$ cat config.mk
export PLATFORM = ihp-sg13g2
export DESIGN_NAME = pipe_ctrl
export DESIGN_NICKNAME = d
export VERILOG_FILES = /design/src/rtl/pipe_ctrl.sv
export SDC_FILE = /design/constraint.sdc
export NUM_CORES = 1
export LEC_CHECK = 0
export BUFFER_PORTS_ARGS = -buffer_cell sg13g2_buf_2
export CAP_MARGIN = 15
export CORE_MARGIN = 20
export CORE_UTILIZATION = 46
export DETAILED_ROUTE_END_ITERATION = 6
export GPL_ROUTABILITY_DRIVEN = 0
export PLACE_DENSITY = 0.77
export SKIP_LAST_GASP = 1
export SLEW_MARGIN = 0
export SYNTH_ARGS = -nofsm -noshare
export SYNTH_HDL_FRONTEND = slang
export SYNTH_SLANG_ARGS = --single-unit
$ cat constraint.sdc
create_clock -name clk -period 1.2 [get_ports clk]
set_clock_uncertainty 0.15 [all_clocks]
set_input_delay 0 -clock clk [delete_from_list [all_inputs] [get_ports clk]]
set_output_delay 0 -clock clk [all_outputs]
set_load 0.05 [all_outputs]
$ cat src/rtl/pipe_ctrl.sv
// Pipeline hazard controller: load-use interlock, data-memory wait and EX redirect.
// Optional sticky data-memory timeout is built only when PIPE_CTRL_TIMEOUT_EN is defined.
module pipe_ctrl #(
  parameter int MAX_MEM_WAIT = 15,
  parameter int STALL_CNT_W  = 16
) (
  input  logic                   clk,
  input  logic                   rst,
  input  logic [4:0]             id_rs1_i,
  input  logic [4:0]             id_rs2_i,
  input  logic                   id_rs1_used_i,
  input  logic                   id_rs2_used_i,
  input  logic [4:0]             ex_rd_i,
  input  logic                   ex_mem_read_i,
  input  logic                   ex_redirect_i,
  input  logic                   imem_ready_i,
  input  logic                   dmem_req_i,
  input  logic                   dmem_ready_i,
  output logic                   pc_stall_o,
  output logic                   if2id_stall_o,
  output logic                   id2ex_stall_o,
  output logic                   ex2mem_stall_o,
  output logic                   if2id_flush_o,
  output logic                   id2ex_flush_o,
  output logic                   mem2wb_flush_o,
  output logic                   timeout_o,
  output logic [STALL_CNT_W-1:0] stall_cnt_o
);

  typedef enum logic [1:0] {RUN = 2'd0, MEM_WAIT = 2'd1, REDIRECT = 2'd2} state_t;

  state_t state, state_nxt;
  logic   load_use, mem_wait;

  assign load_use = ex_mem_read_i && (ex_rd_i != 5'd0) &&
                    (((ex_rd_i == id_rs1_i) && id_rs1_used_i) ||
                     ((ex_rd_i == id_rs2_i) && id_rs2_used_i));
  assign mem_wait = dmem_req_i && !dmem_ready_i;

  always_comb begin
    pc_stall_o     = 1'b0;
    if2id_stall_o  = 1'b0;
    id2ex_stall_o  = 1'b0;
    ex2mem_stall_o = 1'b0;
    if2id_flush_o  = 1'b0;
    id2ex_flush_o  = 1'b0;
    mem2wb_flush_o = 1'b0;
    state_nxt      = RUN;
    if (rst) begin
      if2id_flush_o  = 1'b1;
      id2ex_flush_o  = 1'b1;
      mem2wb_flush_o = 1'b1;
    end else begin
      case (state)
        RUN: begin
          state_nxt = RUN;
          // Memory wait wins; EX is held, so a masked redirect/load-use re-fires later.
          if (mem_wait) begin
            {pc_stall_o, if2id_stall_o, id2ex_stall_o, ex2mem_stall_o} = 4'hF;
            mem2wb_flush_o = 1'b1;
            state_nxt      = MEM_WAIT;
          end else if (ex_redirect_i) begin
            if2id_flush_o = 1'b1;
            id2ex_flush_o = 1'b1;
            if (!imem_ready_i) state_nxt = REDIRECT;
          end else if (load_use) begin
            pc_stall_o    = 1'b1;
            if2id_stall_o = 1'b1;
            id2ex_flush_o = 1'b1;
          end
        end
        MEM_WAIT: begin
          if (!dmem_ready_i) begin
            {pc_stall_o, if2id_stall_o, id2ex_stall_o, ex2mem_stall_o} = 4'hF;
            mem2wb_flush_o = 1'b1;
            state_nxt      = MEM_WAIT;
          end
        end
        REDIRECT: begin
          if2id_flush_o = 1'b1;
          state_nxt     = imem_ready_i ? RUN : REDIRECT;
        end
        default: state_nxt = RUN;
      endcase
    end
  end

  always_ff @(posedge clk or posedge rst) begin
    if (rst) state <= RUN;
    else     state <= state_nxt;
  end

  always_ff @(posedge clk or posedge rst) begin
    if (rst)                                    stall_cnt_o <= '0;
    else if (pc_stall_o && (stall_cnt_o != '1)) stall_cnt_o <= stall_cnt_o + STALL_CNT_W'(1);
  end

`ifdef PIPE_CTRL_TIMEOUT_EN
  localparam logic [7:0] MAX_W = 8'(MAX_MEM_WAIT);

  logic [7:0] wait_cnt, wait_nxt;
  logic       timeout_q;

  assign wait_nxt  = (wait_cnt == 8'hFF) ? wait_cnt : wait_cnt + 8'd1;
  assign timeout_o = timeout_q;

  // Counts stalled MEM_WAIT cycles; the flag is sticky until reset.
  always_ff @(posedge clk or posedge rst) begin
    if (rst) begin
      wait_cnt  <= 8'd0;
      timeout_q <= 1'b0;
    end else if ((state == MEM_WAIT) && !dmem_ready_i) begin
      wait_cnt <= wait_nxt;
      if (wait_nxt == MAX_W) timeout_q <= 1'b1;
    end else begin
      wait_cnt <= 8'd0;
    end
  end
`else
  assign timeout_o = 1'b0;
`endif

endmodule

$ cat ihp-sg13g2_excerpts/config.mk
# Excerpt of ihp-sg13g2/config.mk
# The design's config.mk overrides what is set with ?=.
export DONT_USE_CELLS += \
sg13g2_lgcp_1 \
sg13g2_sighold \
sg13g2_slgcp_1 \
sg13g2_dfrbp_2
export MIN_ROUTING_LAYER    ?= Metal2
export MAX_ROUTING_LAYER    ?= Metal5
$ cat ihp-sg13g2_excerpts/tech.lef
# Excerpt of ihp-sg13g2/lef/sg13g2_tech.lef
LAYER Metal1
  TYPE ROUTING ;
  DIRECTION HORIZONTAL ;
  PITCH 0.42 ;
  WIDTH 0.16 ;
END Metal1
LAYER Metal2
  TYPE ROUTING ;
  DIRECTION VERTICAL ;
  PITCH 0.48 ;
  WIDTH 0.20 ;
END Metal2
LAYER Metal3
  TYPE ROUTING ;
  DIRECTION HORIZONTAL ;
  PITCH 0.42 ;
  WIDTH 0.20 ;
END Metal3
LAYER Metal4
  TYPE ROUTING ;
  DIRECTION VERTICAL ;
  PITCH 0.48 ;
  WIDTH 0.20 ;
END Metal4
LAYER Metal5
  TYPE ROUTING ;
  DIRECTION HORIZONTAL ;
  PITCH 0.42 ;
  WIDTH 0.20 ;
END Metal5
# Excerpt of ihp-sg13g2/lef/sg13g2_stdcell.lef
SITE CoreSite
  CLASS CORE ;
  SIZE 0.48 BY 3.78 ;
END CoreSite
$ cat ihp-sg13g2_excerpts/setRC.tcl
# Excerpt of ihp-sg13g2/setRC.tcl
# Resistance in kohm and capacitance in pF, per um of wire. Final timing uses extracted values instead.
set_layer_rc -layer Metal2 -resistance 2.53519E-03 -capacitance 1.69121E-04
set_layer_rc -layer Metal3 -resistance 1.54329E-03 -capacitance 1.82832E-04
set_layer_rc -layer Metal4 -resistance 6.31424E-04 -capacitance 1.66454E-04
set_layer_rc -layer Metal5 -resistance 6.84051E-04 -capacitance 8.57431E-05
set_wire_rc -signal -resistance 2.07259E-03 -capacitance 1.73072E-04
set_wire_rc -clock -resistance 2.48603E-03 -capacitance 1.44812E-04
$ cat ihp-sg13g2_excerpts/cells.lib
/* Parts of the Liberty data used for synthesis and timing (excerpt, values as in the source). It
   holds, for a selection of cell families, the type with the most instances after synthesis (run
   1). Some cells of the worst setup path after synthesis (run 1) are included. Delay tables are
   given for some arcs of that path. Where several tables fit an arc's edges, the slowest sets its
   delay; tables that set no delay on this path are left out. Further tables are examples, with
   their first few index points only. Everything else is left out. */
/* ihp-sg13g2/lib/sg13g2_stdcell_typ_1p20V_25C.lib */
library (sg13g2_stdcell_typ_1p20V_25C) {
  delay_model : table_lookup;
  capacitive_load_unit (1,pf);
  leakage_power_unit : "1pW";
  time_unit : "1ns";
  voltage_unit : "1V";
  nom_temperature : 25;
  nom_voltage : 1.2;
  operating_conditions (sg13g2_stdcell_typ_1p20V_25C) {
    process : 1;
    temperature : 25;
    voltage : 1.2;
  }
  lu_table_template (TIMING_DELAY_7x7ds1) {
    variable_1 : input_net_transition;
    variable_2 : total_output_net_capacitance;
  }
  power_lut_template (passive_POWER_7x1ds1) {
    variable_1 : input_transition_time;
  }
  cell (sg13g2_a221oi_1) {
    area : 14.5152;
    pin (Y) {
      direction : "output";
      function : "!((A1*A2)+(B1*B2)+C1)";
      timing () {
        related_pin : "C1";
        timing_sense : negative_unate;
        timing_type : combinational;
        when : "(!A1 * !A2 * B1 * !B2)";
        cell_fall (TIMING_DELAY_7x7ds1) {
          index_1 ("0.0186, 0.0966, 0.174, 0.3294, 0.6408, 1.263, 2.5074");
          index_2 ("0.001, 0.0234, 0.039, 0.0648, 0.108, 0.18, 0.3");
          values ( \
            "0.0251661, 0.0766591, 0.111326, 0.168722, 0.264718, 0.424709, 0.691215", \
            "0.0502462, 0.123242, 0.160686, 0.219104, 0.315089, 0.474931, 0.74202", \
            "0.0637931, 0.158347, 0.202122, 0.265656, 0.364101, 0.52419, 0.790467", \
            "0.0815354, 0.211204, 0.267073, 0.344023, 0.454387, 0.620766, 0.887927", \
            "0.104704, 0.288325, 0.364567, 0.465874, 0.603414, 0.796157, 1.0811", \
            "0.132301, 0.394867, 0.504128, 0.643297, 0.830224, 1.07615, 1.41609", \
            "0.161733, 0.529665, 0.689672, 0.893531, 1.15271, 1.49212, 1.93593" \
          );
        }
      }
    }
    pin (A1) {
      direction : "input";
      capacitance : 0.00296655;
    }
    pin (A2) {
      direction : "input";
      capacitance : 0.00300247;
    }
    pin (B1) {
      direction : "input";
      capacitance : 0.00292453;
    }
    pin (B2) {
      direction : "input";
      capacitance : 0.00302059;
    }
    pin (C1) {
      direction : "input";
      capacitance : 0.0028559;
    }
  }
  cell (sg13g2_dfrbpq_1) {
    area : 48.9888;
    cell_leakage_power : 510.516;
    pin (Q) {
      direction : "output";
      function : "IQ";
    }
    pin (CLK) {
      direction : "input";
      capacitance : 0.00276968;
      internal_power () {
        rise_power (passive_POWER_7x1ds1) {
          index_1 ("0.0186, 0.0966");
          values ( \
            "0.0110468, 0.0106605" \
          );
        }
      }
    }
    pin (D) {
      direction : "input";
      capacitance : 0.00141962;
    }
    pin (RESET_B) {
      direction : "input";
      capacitance : 0.00508666;
    }
    ff (IQ,IQN) {
      clear : "RESET_B'";
      clocked_on : "CLK";
      next_state : "D";
    }
  }
  cell (sg13g2_nor4_2) {
    area : 21.7728;
    cell_leakage_power : 199.535;
    pin (Y) {
      direction : "output";
      function : "!(A+B+C+D)";
      timing () {
        related_pin : "D";
        timing_sense : negative_unate;
        timing_type : combinational;
        cell_rise (TIMING_DELAY_7x7ds1) {
          index_1 ("0.0186, 0.0966, 0.174, 0.3294, 0.6408, 1.263, 2.5074");
          index_2 ("0.001, 0.0468, 0.078, 0.1296, 0.216, 0.36, 0.6");
          values ( \
            "0.0622659, 0.339914, 0.524625, 0.829638, 1.33947, 2.18925, 3.60652", \
            "0.0865372, 0.365531, 0.550956, 0.856861, 1.36738, 2.21835, 3.6346", \
            "0.10441, 0.392836, 0.578081, 0.88404, 1.39485, 2.24543, 3.66182", \
            "0.129409, 0.45039, 0.636735, 0.941819, 1.453, 2.30386, 3.72115", \
            "0.166101, 0.55329, 0.753328, 1.06395, 1.57442, 2.42375, 3.84058", \
            "0.220015, 0.705173, 0.942359, 1.28658, 1.81679, 2.66525, 4.07752", \
            "0.301002, 0.919793, 1.21571, 1.63282, 2.23821, 3.14494, 4.57077" \
          );
        }
      }
    }
    pin (A) {
      direction : "input";
      capacitance : 0.00575888;
    }
    pin (B) {
      direction : "input";
      capacitance : 0.00571716;
    }
    pin (C) {
      direction : "input";
      capacitance : 0.00567206;
    }
    pin (D) {
      direction : "input";
      capacitance : 0.00553397;
    }
  }
  cell (sg13g2_xor2_1) {
    area : 14.5152;
    cell_leakage_power : 184.817;
    pin (X) {
      direction : "output";
      function : "(A^B)";
    }
    pin (A) {
      direction : "input";
      capacitance : 0.00574527;
    }
    pin (B) {
      direction : "input";
      capacitance : 0.00513561;
    }
  }
}
=== Yosys cells after proc, flatten, opt, wreduce, memory -nomap -nowiden ===
Cells that the tools add are included.

* Add/sub/neg operators: 1
* Eq/ne operators: 5
* Muxes and demuxes: 24
* Reductions and logical operators: 10

{| class="wikitable"
|+ Operator list
! cell !! number
|-
| $add 16x1->16 const B || 1
|-
| $mux 1 || 16
|-
| $ne 16x16->1 const B || 1
|-
| $eq 5x5->1 || 2
|-
| $mux 2 || 4
|-
| $logic_and 1x1->1 || 6
|-
| $pmux 1 s2 || 3
|-
| $pmux 2 s3 || 1
|-
| $reduce_bool 5->1 || 1
|-
| $eq 2x1->1 const B || 1
|-
| $eq 2x2->1 const B || 1
|-
| $logic_not 2->1 || 1
|-
| $logic_not 1->1 || 1
|-
| $logic_or 1x1->1 || 1
|}

* Register bits after elaboration: 18
* Input bits: 24
* Output and inout port bits: 24
* Word-level logic and storage cells: 42

=== Logic depth before layout (Yosys ltp) ===
Gate-level depths: netlist (run 1).

* Depth in word-level cells: 10
* Depth in mapped cells: 6
* Mapped depth without buffers: 5

=== Worst setup path after synthesis (run 1) ===
OpenSTA, ideal clock, no wires.

* Path kind: reg2reg
* Start: register state[0]
* End: register stall_cnt_o[8]
* Setup time: 129 ps
* Data arrival time: 1364 ps
* Required time: 921 ps
* Setup slack: -444 ps
* Stages on the path, launching flop included: 7
* Path buffers: 1
* Clock period less this slack: 1644 ps
* Cell sequence: dfrbpq_1 nor2_1 nor4_2 a221oi_1 buf_4 nor4_2 xor2_1

* Word-level cells in the longest chain between the ends: 4
* Elaborated cells between the ends (all ways): 5
* Those cells by class: eq/ne: 1; mux: 2; reduce/logical: 2

{| class="wikitable"
|+ Ends and longest elaborated chain
! element !! RTL line !! text
|-
| start: declaration || 32 || <nowiki>state_t state, state_nxt;</nowiki>
|-
| start signal: assignment || 90 || <nowiki>else state <= state_nxt;</nowiki>
|-
| $eq 2x1->1 / $logic_not 2->1 (equally long branches) || 54 || <nowiki>case (state)</nowiki>
|-
| $pmux 1 s2 * || 54 ||
|-
| $mux 1 * || 49 || <nowiki>if (rst) begin</nowiki>
|-
| $logic_and 1x1->1 * || 95 || <nowiki>else if (pc_stall_o && (stall_cnt_o != '1)) stall_cnt_o <= stall_cnt_o + STALL_CNT_W'(1);</nowiki>
|-
| end signal: assignment || 95 ||
|-
| end: declaration || 27 || <nowiki>output logic [STALL_CNT_W-1:0] stall_cnt_o</nowiki>
|}

Mark *: on every way between the ends. The rest lies on a longest branch, timed or not.
A chain may end at the register's enable or synchronous reset.

=== Worst setup path in the final report (run 1) ===
* Start: register stall_cnt_o[7]
* End: register stall_cnt_o[3]

* Word-level cells in the longest chain between the ends: 2

{| class="wikitable"
|+ Ends and longest elaborated chain
! element !! RTL line
|-
| $ne 16x16->1 || 95
|-
| $logic_and 1x1->1 || 95
|}

No other way between the ends.

=== Cells and area after synthesis (run 1), for the excerpt's cell types ===
{| class="wikitable"
|+ Cells by type
! cell !! number !! area of all instances (um2)
|-
| xor2_1 || 21 || 304.8
|-
| dfrbpq_1 || 18 || 881.8
|-
| nor4_2 || 14 || 304.8
|-
| a221oi_1 || 2 || 29.0
|-
| other types (24) || 72 || 674.9
|-
| total || 127 || 2195.4
|}

=== Slew, load and delay along the worst setup path after synthesis (run 1) ===
OpenSTA, ideal clock, no wires.

* Path kind: reg2reg
* Launch clock arrival: 0.0000 ns

{| class="wikitable"
|+ Arcs
! cell !! pins !! transitions !! input transition (ns) !! output load (pF) !! arc delay (ns) !! output arrival (ns)
|-
| dfrbpq_1 || CLK->Q || rise->rise || 0.0000 || 0.0181 || 0.1970 || 0.1970
|-
| nor2_1 || A->Y || rise->fall || 0.0828 || 0.0082 || 0.0686 || 0.2656
|-
| nor4_2 || D->Y || fall->rise || 0.0476 || 0.0655 || 0.4603 || 0.7259
|-
| a221oi_1 || C1->Y || rise->fall || 0.5942 || 0.0156 || 0.2156 || 0.9415
|-
| buf_4 || A->X || fall->fall || 0.1789 || 0.0541 || 0.1643 || 1.1058
|-
| nor4_2 || B->Y || fall->rise || 0.0595 || 0.0052 || 0.1451 || 1.2509
|-
| xor2_1 || B->X || rise->rise || 0.1149 || 0.0014 || 0.1136 || 1.3645
|}

* Data arrival time: 1.3645 ns
* Required time: 0.9207 ns
* Setup slack: -0.4438 ns

==> out/qor.yml, run 1 <==
outcome:
  status: "finished, violations left"
  violations: "hold timing, setup timing"
power:
  power_mw: 1.67
  ir_drop_uv: 6380
  power.leakage_nw: 96.3
  power_density_mw_per_mm2: 508
worst_setup_path:
  crit_slowest_cell: "nor4_2"
  crit_path_end_kind: "register"
  timing.rr.start: "stall_cnt_o[7]"
  cp.arrival_ns: 1.24
  cp-startpoint: "stall_cnt_o[7]"
  cp_cell_sequence: "and3_2, nand3_1, nor4_2, buf_4, nor4_2, xor2_1"
  crit_top_cell: "nor4_2"
  crit_fanout: 6
  r2r_cells: 6
  required_ns: 1.12
  crit_end: "stall_cnt_o[3]"
  max_stage_delay_ns: 0.22
  start_kind: "register"
  reg2reg_to: "stall_cnt_o[3]"
  r2r_setup_slack_ns: -0.12
  critPathKind: "reg -> reg"
clocking:
  clk_latency_ns: 0.19
  cts_root_buffer: "buf_2"
  cts_max_level: 2
  cts_tree: "done"
  clk_path_buf_depth: 2
  cts.sinks: 18
  path_clk_slew_ns: 0.07
  cts_made_buffers: 5
layout:
  instances_no_fill: 235
  final_nets: 258
  drive_gt1_frac: 0.383
  syn2layout_area_growth_pct: 49.3
  diodes: 0
synthesis:
  yosys_register_bits: 18
  synth_cell_types: 28
  seq_area_frac_synth: 0.402
  synth_fp_nets: 151
  synthTopCellsByArea: "dfrbpq_1 (40%), nor4_2 (14%), xor2_1 (14%)"
  yosys_warnings: 1
  synth_top_area_frac: 0.402
  syn-cell-area_sq_mm: 0.00220
  synth_area_per_cell_sq_um: 17.3
  synth-main-ff-cell: "dfrbpq_1"
  syn_inst: 127
  synth_top_cell_by_area: "dfrbpq_1"
die:
  initial_utilization: 0.498
  die_height_um: 109
  dieArea_sq_mm: 0.0119
  taps: 0
  pin_count: 48
  coreArea_sq_mm: 0.00441
  core.rowCount: 17
  dieWidth_um: 109
global_routing:
  grt_pass1_vias: 1302
  globalRouteOverflowTotal: 0
  track_usage: 0.0712
  grt_pass1_wl_um: 9240
  grt_max_degree: 9
  antenna_found_initial: 0
sta:
  whs_ns: -0.0242
  period_needed_ns: 1.32
  relSlewSlack: 0.908
  worst_pin_slew_ns: 0.231
  drv_fanout: 0
  finalSetupViolCount: 18
  rsz0062_at_grt: "yes"
  period_share: 1.10
  hold_viol: 1
  worst_slack_ns: -0.121
  slew_violations: 0
  max_clock_freq_ghz: 0.757
route:
  vias: 1381
  via_per_inst: 5.88
  drtIter0Drc: 104
  drt-total-wl_um: 6060
  drc_errors: 0
  drt-pass1-iter-count: 4
  wire_per_inst_um: 25.8
  ant_nets: 0
placement:
  place_hpwl_um: 4490
  place_ws_ns: -0.0962
  dp_cells: 203
  port_buffers: 46
flow_run:
  max_cap_viol_count: 0
hold_path:
  worstHoldPathType: "in -> reg"
-- state kept, by name, summed over array words and instances, names as in the netlist --
register / cells
stall_cnt_o: 16
state: 2
-- cell families after synthesis --
kind of cell,count (synthesis),synth area share
AND/OR/NAND/NOR,57,0.323
XOR/XNOR,24,0.159
flip-flops,18,0.402
buffers and inverters,17,0.0628
AO/OA/AOI/OAI,10,0.0504
other,1,0.00331
-- worst min path at each step --
stage	slack [ns]	from	to	cells past startpoint
after floorplan	-0.09	imem_ready_i	state[1]	1
after global placement	-0.03	imem_ready_i	state[1]	2
after detailed placement	-0.02	imem_ready_i	state[1]	2
after CTS	-0.02	ex_redirect_i	stall_cnt_o[14]	5
after global routing	-0.01	ex_redirect_i	stall_cnt_o[14]	5
final	-0.02	ex_redirect_i	stall_cnt_o[14]	5
-- report_power, final --
| group | switching (mW) | internal, mW |
|---|---|---|
| clock network | 0.146 | 0.0975 |
| registers | 0.0219 | 0.902 |
| logic | 0.318 | 0.180 |
-- per-layer routing --
| metal | GRT usage | routed length (um) |
|---|---|---|
| Metal2 | 0.218 | 3670 |
| Metal3 | 0.0830 | 1970 |
| Metal4 | 0.00200 | 427 |
| Metal5 | 0 | 0 |
-- synth_stat cells, types with 2 or more instances --
cell      number
xor2_1        21
dfrbpq_1      18
nor4_2        14
inv_1         10
nand3_1        8
nand2_1        6
nor4_1         6
and2_1         5
nor2_1         5
nor3_1         4
buf_1          3
o21ai_1        3
xnor2_1        3
a21o_1         2
a21oi_1        2
a221oi_1       2
and3_1         2
and4_1         2
buf_4          2
-- final cells by class --
class,count,area (sq um)
clock buffer,6,52.6
inverter,10,56.2
multi-input combinational,91,1220
sequential,18,889
clock inverter,2,10.9
timing repair buffer,107,1040
tie,1,7.26
fill,193,1130
-- worst max-delay path: cells and delay by family, from the launching register on --
kind / cells / cell delay (ns)
and+or+nand+nor: 4 / 0.59
DFF: 1 / 0.19
buffers and inverters: 1 / 0.18
xor gates and xnor gates: 1 / 0.09
-- repair_timing --
action                                 4_1_cts  5_1_grt
hold buffers                                 3        1
setup buffers                               12       10
resized for setup                           16       11
pin swaps                                   16       24
endpoints found under the hold margin        4        2
setup endpoints to repair                   17       22
-- through the flow --
stage | util | hold WS, ns | TNS (ns) | cell area (sq um)
global route | 0.743 | -0.0146 | -3.00 | 3280
global placement | 0.647 | -0.0256 | -0.262 | 2850
detailed placement | 0.647 | -0.0245 | -0.704 | 2850
finish | 0.743 | -0.0242 | -1.61 | 3280
CTS | 0.717 | -0.0202 | -0.546 | 3160
floorplan | - | -0.0899 | -6.41 | 2200
-- cell usage in the layout (no fill, tap or decap), drive strengths merged --
cell type,Yosys,layout
nand3b,1,1
o21ai,3,3
xor2,21,21
nand2b,1,1
nand4,1,1
a21oi,2,2
nand3,8,8
nor4,20,20
inv,10,12
tielo,1,1
nor2,5,5
dlygate4sd3,0,3
dfrbpq,18,18
a221oi,2,2
a21o,2,2
buf,7,110
or2,1,1
and2,5,5
xnor2,3,3
nand2,6,6
and4,2,2
and3,2,2
nor3,4,4
a22oi,1,1
nor2b,1,1
No activity file was read; power rests on OpenSTA's default activity.
==> run 2, diff against run 1 <==
--- a/config.mk
+++ b/config.mk
@@ -8,10 +8,10 @@
 export BUFFER_PORTS_ARGS = -buffer_cell sg13g2_buf_2
 export CAP_MARGIN = 15
 export CORE_MARGIN = 20
-export CORE_UTILIZATION = 46
+export CORE_UTILIZATION = 55
 export DETAILED_ROUTE_END_ITERATION = 6
 export GPL_ROUTABILITY_DRIVEN = 0
-export PLACE_DENSITY = 0.77
+export PLACE_DENSITY = 0.87
 export SKIP_LAST_GASP = 1
 export SLEW_MARGIN = 0
 export SYNTH_ARGS = -nofsm -noshare
==> constraint.sdc (replaced) <==
create_clock -name clk -period 1.65 [get_ports clk]
set_clock_uncertainty 0.15 [all_clocks]
set_input_delay 0 -clock clk [delete_from_list [all_inputs] [get_ports clk]]
set_output_delay 0 -clock clk [all_outputs]
set_load 0.05 [all_outputs]
==> run 2 against run 1 <==
Against the previous run:
- the flow now finishes without violations
- hold slack better by 0.054 ns
- global-route usage is 0.15 points lower
- total power is 32% lower
- non-clock buffer count is 44 lower
- via count is 15% lower
- sequential share of layout area is 4.5 points higher
- routed wire length is 16% lower
- fmax is 11% lower
- clock-buffer cell count is 1 lower
==> out/qor.yml, run 2 (synthesis gave the netlist of run 1 again) <==
route:
  drt-total-wl_um: 5120
  ant_nets: 0
  wire_per_inst_um: 26.9
  drtIter0Drc: 152
  vias: 1169
  via_per_inst: 6.15
  drt-pass1-iter-count: 4
  drc_errors: 0
layout:
  largest_reg_flops: 16
  final_util: 0.732
  diodes: 0
  instances_no_fill: 190
  final_nets: 214
  final_area_sq_mm: 0.00279
  mostFrequentLayoutCells: "buf_2 (53), xor2_1 (21), dfrbpq_1 (18)"
  fillers: 165
  syn2layout_area_growth_pct: 26.9
  regMostFlops: "stall_cnt_o"
  multi_input_area_sq_mm: 0.00117
  drive_gt1_frac: 0.353
  seqCellArea_sq_um: 882
  final_common_cell: "buf_2"
  top_regs: "stall_cnt_o (16), state (2)"
sta:
  period_share: 0.900
  hold_viol: 0
  rsz0062_at_grt: "no"
  finalSetupViolCount: 0
  slew_violations: 0
  worst_pin_slew_ns: 0.335
  drv_fanout: 0
  max_clock_freq_ghz: 0.674
  whs_ns: 0.0301
  relSlewSlack: 0.867
  fin_setup_tns_ns: 0
  period_needed_ns: 1.48
global_routing:
  grt_pass1_vias: 1136
  track_usage: 0.0697
  antenna_found_initial: 0
  grt_busiest_layer: "Metal2"
  globalRouteOverflowTotal: 0
  use_metal3: 0.0842
  grt_max_degree: 9
  metal4_usage: 0.00230
  grt_pass1_wl_um: 7930
  use_metal2: 0.211
die:
  core.rowCount: 16
  coreArea_sq_mm: 0.00380
  dieArea_sq_mm: 0.0106
  pin_count: 48
  die_height_um: 103
  initial_utilization: 0.577
  taps: 0
  dieWidth_um: 103
power:
  ir_drop_uv: 5190
  power_density_mw_per_mm2: 407
  power.leakage_nw: 82.2
clocking:
  cts_tree: "done"
  path_clk_slew_ns: 0.06
  cts_max_level: 2
  cts_made_buffers: 5
  clk_path_buf_depth: 2
  cts.sinks: 18
  cts_root_buffer: "buf_2"
  clk_latency_ns: 0.19
worst_setup_path:
  cp_cell_sequence: "nor2_1, nor4_2, a21oi_1, buf_2, nor4_2, xor2_1"
  crit_slowest_cell: "dfrbpq_1"
  crit_top_cell: "nor4_2"
  required_ns: 1.57
  max_stage_delay_ns: 0.25
  cp.arrival_ns: 1.40
  crit_fanout: 8
  critPathKind: "reg -> reg"
  start_kind: "register"
  cp_top_family: "simple AND/OR/NAND/NOR gates"
  crit_buf_inv: 1
  crit_path_end_kind: "register"
flow_run:
  max_cap_viol_count: 0
outcome:
  status: "finished clean"
placement:
  dpl-instance-area_sq_mm: 0.00258
  port_buffers: 46
  dp_cells: 173
  place_hpwl_um: 4140
hold_path:
  worstHoldPathType: "in -> reg"
[run 2: worst register-to-register path, stage by stage, from the launching register on]
cell and delay, ns:
dfrbpq_1 0.25, nor2_1 0.09, nor4_2 0.17, a21oi_1 0.20
buf_2 0.21, nor4_2 0.14, xor2_1 0.14
[run 2: layout make-up]
| type | instances | area share |
|---|---|---|
| Multi-Input combinational cell | 91 | 0.420 |
| Sequential cell | 18 | 0.317 |
| Timing Repair Buffer | 63 | 0.221 |
| Inverter | 10 | 0.0195 |
| Clock buffer | 5 | 0.0163 |
| Clock inverter | 2 | 0.00391 |
| Tie cell | 1 | 0.00261 |
[run 2: final timing paths]
kind,start,end,slack [ns],depth (start not counted)
max,state[0],stall_cnt_o[1],0.17,6
min,ex_rd_i[4],stall_cnt_o[14],0.03,5
max reg2reg,state[0],stall_cnt_o[1],0.17,6
max in group asynchronous,rst,state[1],0.67,4
min in group asynchronous,rst,stall_cnt_o[12],0.38,3
min reg2reg,stall_cnt_o[8],stall_cnt_o[8],0.14,1
[run 2: power by group]
group          switching, mW  total (mW)  internal (mW)
Sequential            0.0428       0.697          0.655
Clock                 0.0958       0.160         0.0639
Combinational          0.181       0.276         0.0954
[run 2: metal layers]
layer   vias up  wire length, um
Metal1      582                -
Metal2      532             3070
Metal3       55             1800
Metal4        0              252
Metal5        -                0
[run 2: what timing repair did]
action / in CTS / in global routing
endpoints found under the hold margin: 5 / 0
setup endpoints to repair: 0 / 8
hold buffers: 8 / 0
gates resized for setup: 0 / 1
setup buffers: 0 / 2
[run 2: through the flow]
step                      power (mW)  worst slack, ns
after floorplan                0.877          0.00619
after global placement         0.958            0.199
after detailed placement       0.971           0.0944
after CTS                       1.14           0.0752
after global routing            1.17           0.0736
final                           1.13            0.166
==> run 3, diff against run 2 <==
--- a/config.mk
+++ b/config.mk
@@ -12,6 +12,7 @@
 export DETAILED_ROUTE_END_ITERATION = 6
 export GPL_ROUTABILITY_DRIVEN = 0
 export PLACE_DENSITY = 0.87
+export SETUP_SLACK_MARGIN = 0.2
 export SKIP_LAST_GASP = 1
 export SLEW_MARGIN = 0
 export SYNTH_ARGS = -nofsm -noshare
==> run 3 against run 2 <==
Against the previous run:
- total power increased by 1.4%
- critical path depth stayed put
- non-clock buffer count increased by 3
- sequential share of layout area decreased by 1.1 points
- largest cell class unchanged
==> out/qor.yml, run 3 (synthesis gave the netlist of run 1 again) <==
worst_setup_path:
  start_kind: "primary input"
  crit_fanout: 6
  cp.arrival_ns: 1.36
  r2r_setup_slack_ns: 0.22
  required_ns: 1.56
  max_stage_delay_ns: 0.45
  critPathKind: "in -> reg"
  reg2reg_to: "stall_cnt_o[14]"
  crit_top_cell: "dlygate4sd3_1"
  crit_path_end_kind: "register"
  r2r_cells: 4
  crit_slowest_cell: "dlygate4sd3_1"
  timing.rr.start: "state[0]"
  cp_top_family: "buffers and inverters"
  crit_buf_inv: 3
  cp_cell_sequence: "dlygate4sd3_1, buf_2, nor4_2, dlygate4sd3_1, nand3b_1, a221oi_1"
route:
  drtIter0Drc: 76
  ant_nets: 0
  drt-pass1-iter-count: 4
  wire_per_inst_um: 26.7
  via_per_inst: 6.01
  drc_errors: 0
  vias: 1166
  drt-total-wl_um: 5180
die:
  core.rowCount: 16
  dieWidth_um: 103
  coreArea_sq_mm: 0.00380
  dieArea_sq_mm: 0.0106
  initial_utilization: 0.577
  die_height_um: 103
  taps: 0
  pin_count: 48
layout:
  mostFrequentLayoutCells: "buf_2 (52), xor2_1 (21), nor4_2 (17), dfrbpq_1 (17), inv_1 (12)"
  diodes: 0
  largest_reg_flops: 16
  regMostFlops: "stall_cnt_o"
  syn2layout_area_growth_pct: 31.8
  final_area_sq_mm: 0.00289
  top_regs: "stall_cnt_o (16), state (2)"
  drive_gt1_frac: 0.407
  final_util: 0.761
  fillers: 153
  final_common_cell: "buf_2"
  final_nets: 217
sta:
  fin_setup_tns_ns: 0
  rsz0062_at_grt: "yes"
  max_clock_freq_ghz: 0.687
  hold_viol: 0
  drv_fanout: 0
  period_share: 0.882
  period_needed_ns: 1.45
  finalSetupViolCount: 0
  worst_slack_ns: 0.195
  relSlewSlack: 0.895
  slew_violations: 0
  worst_pin_slew_ns: 0.263
  whs_ns: 0.0587
clocking:
  cts_root_buffer: "buf_2"
  cts_max_level: 2
  clk_latency_ns: 0.20
  clk_path_buf_depth: 2
  cts.sinks: 18
  cts_tree: "done"
  path_clk_slew_ns: 0.06
  cts_made_buffers: 5
hold_path:
  hold_end: "stall_cnt_o[14]"
  hp-start: "ex_rd_i[4]"
  hold_depth: 5
  worstHoldPathType: "in -> reg"
global_routing:
  use_metal3: 0.0916
  use_metal2: 0.189
  grt_busiest_layer: "Metal2"
  grt_pass1_vias: 1098
  metal4_usage: 0
  globalRouteOverflowTotal: 0
  antenna_found_initial: 0
  grt_pass1_wl_um: 7440
  track_usage: 0.0667
  grt_max_degree: 9
power:
  power_density_mw_per_mm2: 397
  power.leakage_nw: 79.3
  ir_drop_uv: 3930
placement:
  place_hpwl_um: 3860
  port_buffers: 46
  place_ws_ns: 0.175
  dpl-instance-area_sq_mm: 0.00258
outcome:
  status: "finished clean"
flow_run:
  max_cap_viol_count: 0
==> run 3: area by class of cell <==
class	count	area, sq um	share of cell area
clock buffers	6	52.6	0.0182
clock inverters	2	10.9	0.00376
inverters	10	54.4	0.0188
multi-input cells	91	1210	0.419
flip-flops and latches	18	884	0.305
tie cells	1	7.26	0.00251
repair buffers	66	673	0.233
==> run 3: report_power, final <==
part	total (mW)	internal (mW)	switching, mW
sequential	0.697	0.655	0.0420
combinational	0.283	0.100	0.182
clock	0.170	0.0706	0.0995
total	1.15	0.826	0.324
==> run 3: worst max path at each step <==
stage / cells after the start / slack, ns / start / to
2_1_floorplan: 6 / 0.04 / state[0] / stall_cnt_o[1]
3_3_place_gp: 5 / 0.25 / state[1] / stall_cnt_o[6]
3_5_place_dp: 6 / 0.17 / state[0] / stall_cnt_o[3]
4_1_cts: 6 / 0.20 / stall_cnt_o[1] / stall_cnt_o[8]
5_1_grt: 6 / 0.13 / state[0] / stall_cnt_o[13]
6_report: 6 / 0.20 / rst / stall_cnt_o[14]
==> run 3: per-stage QoR <==
step | cells | power (mW)
finish | 194 | 1.15
global route | 194 | 1.19
CTS | 189 | 1.15
detailed placement | 172 | 0.971
global placement | 172 | 0.958
floorplan | 127 | 0.878
==> run 3: what timing repair did <==
action | in CTS | in global routing
endpoints found under the hold margin | 5 | 0
pin swaps | 0 | 3
hold buffers | 8 | 0
endpoints found under the setup margin | 8 | 17
setup buffers | 1 | 5
resized for setup | 1 | 12
==> run 3: layer usage <==
metal	wire (um)	up-vias
Metal5	0	-
Metal4	208	0
Metal3	2020	44
Metal2	2950	530
Metal1	-	592
==> run 3: worst register-to-register path, stage by stage, from the launching register on <==
cell	delay (ns)
dfrbpq_2	0.23
nor4_2	0.23
dlygate4sd3_1	0.45
nand3b_1	0.09
a221oi_1	0.15
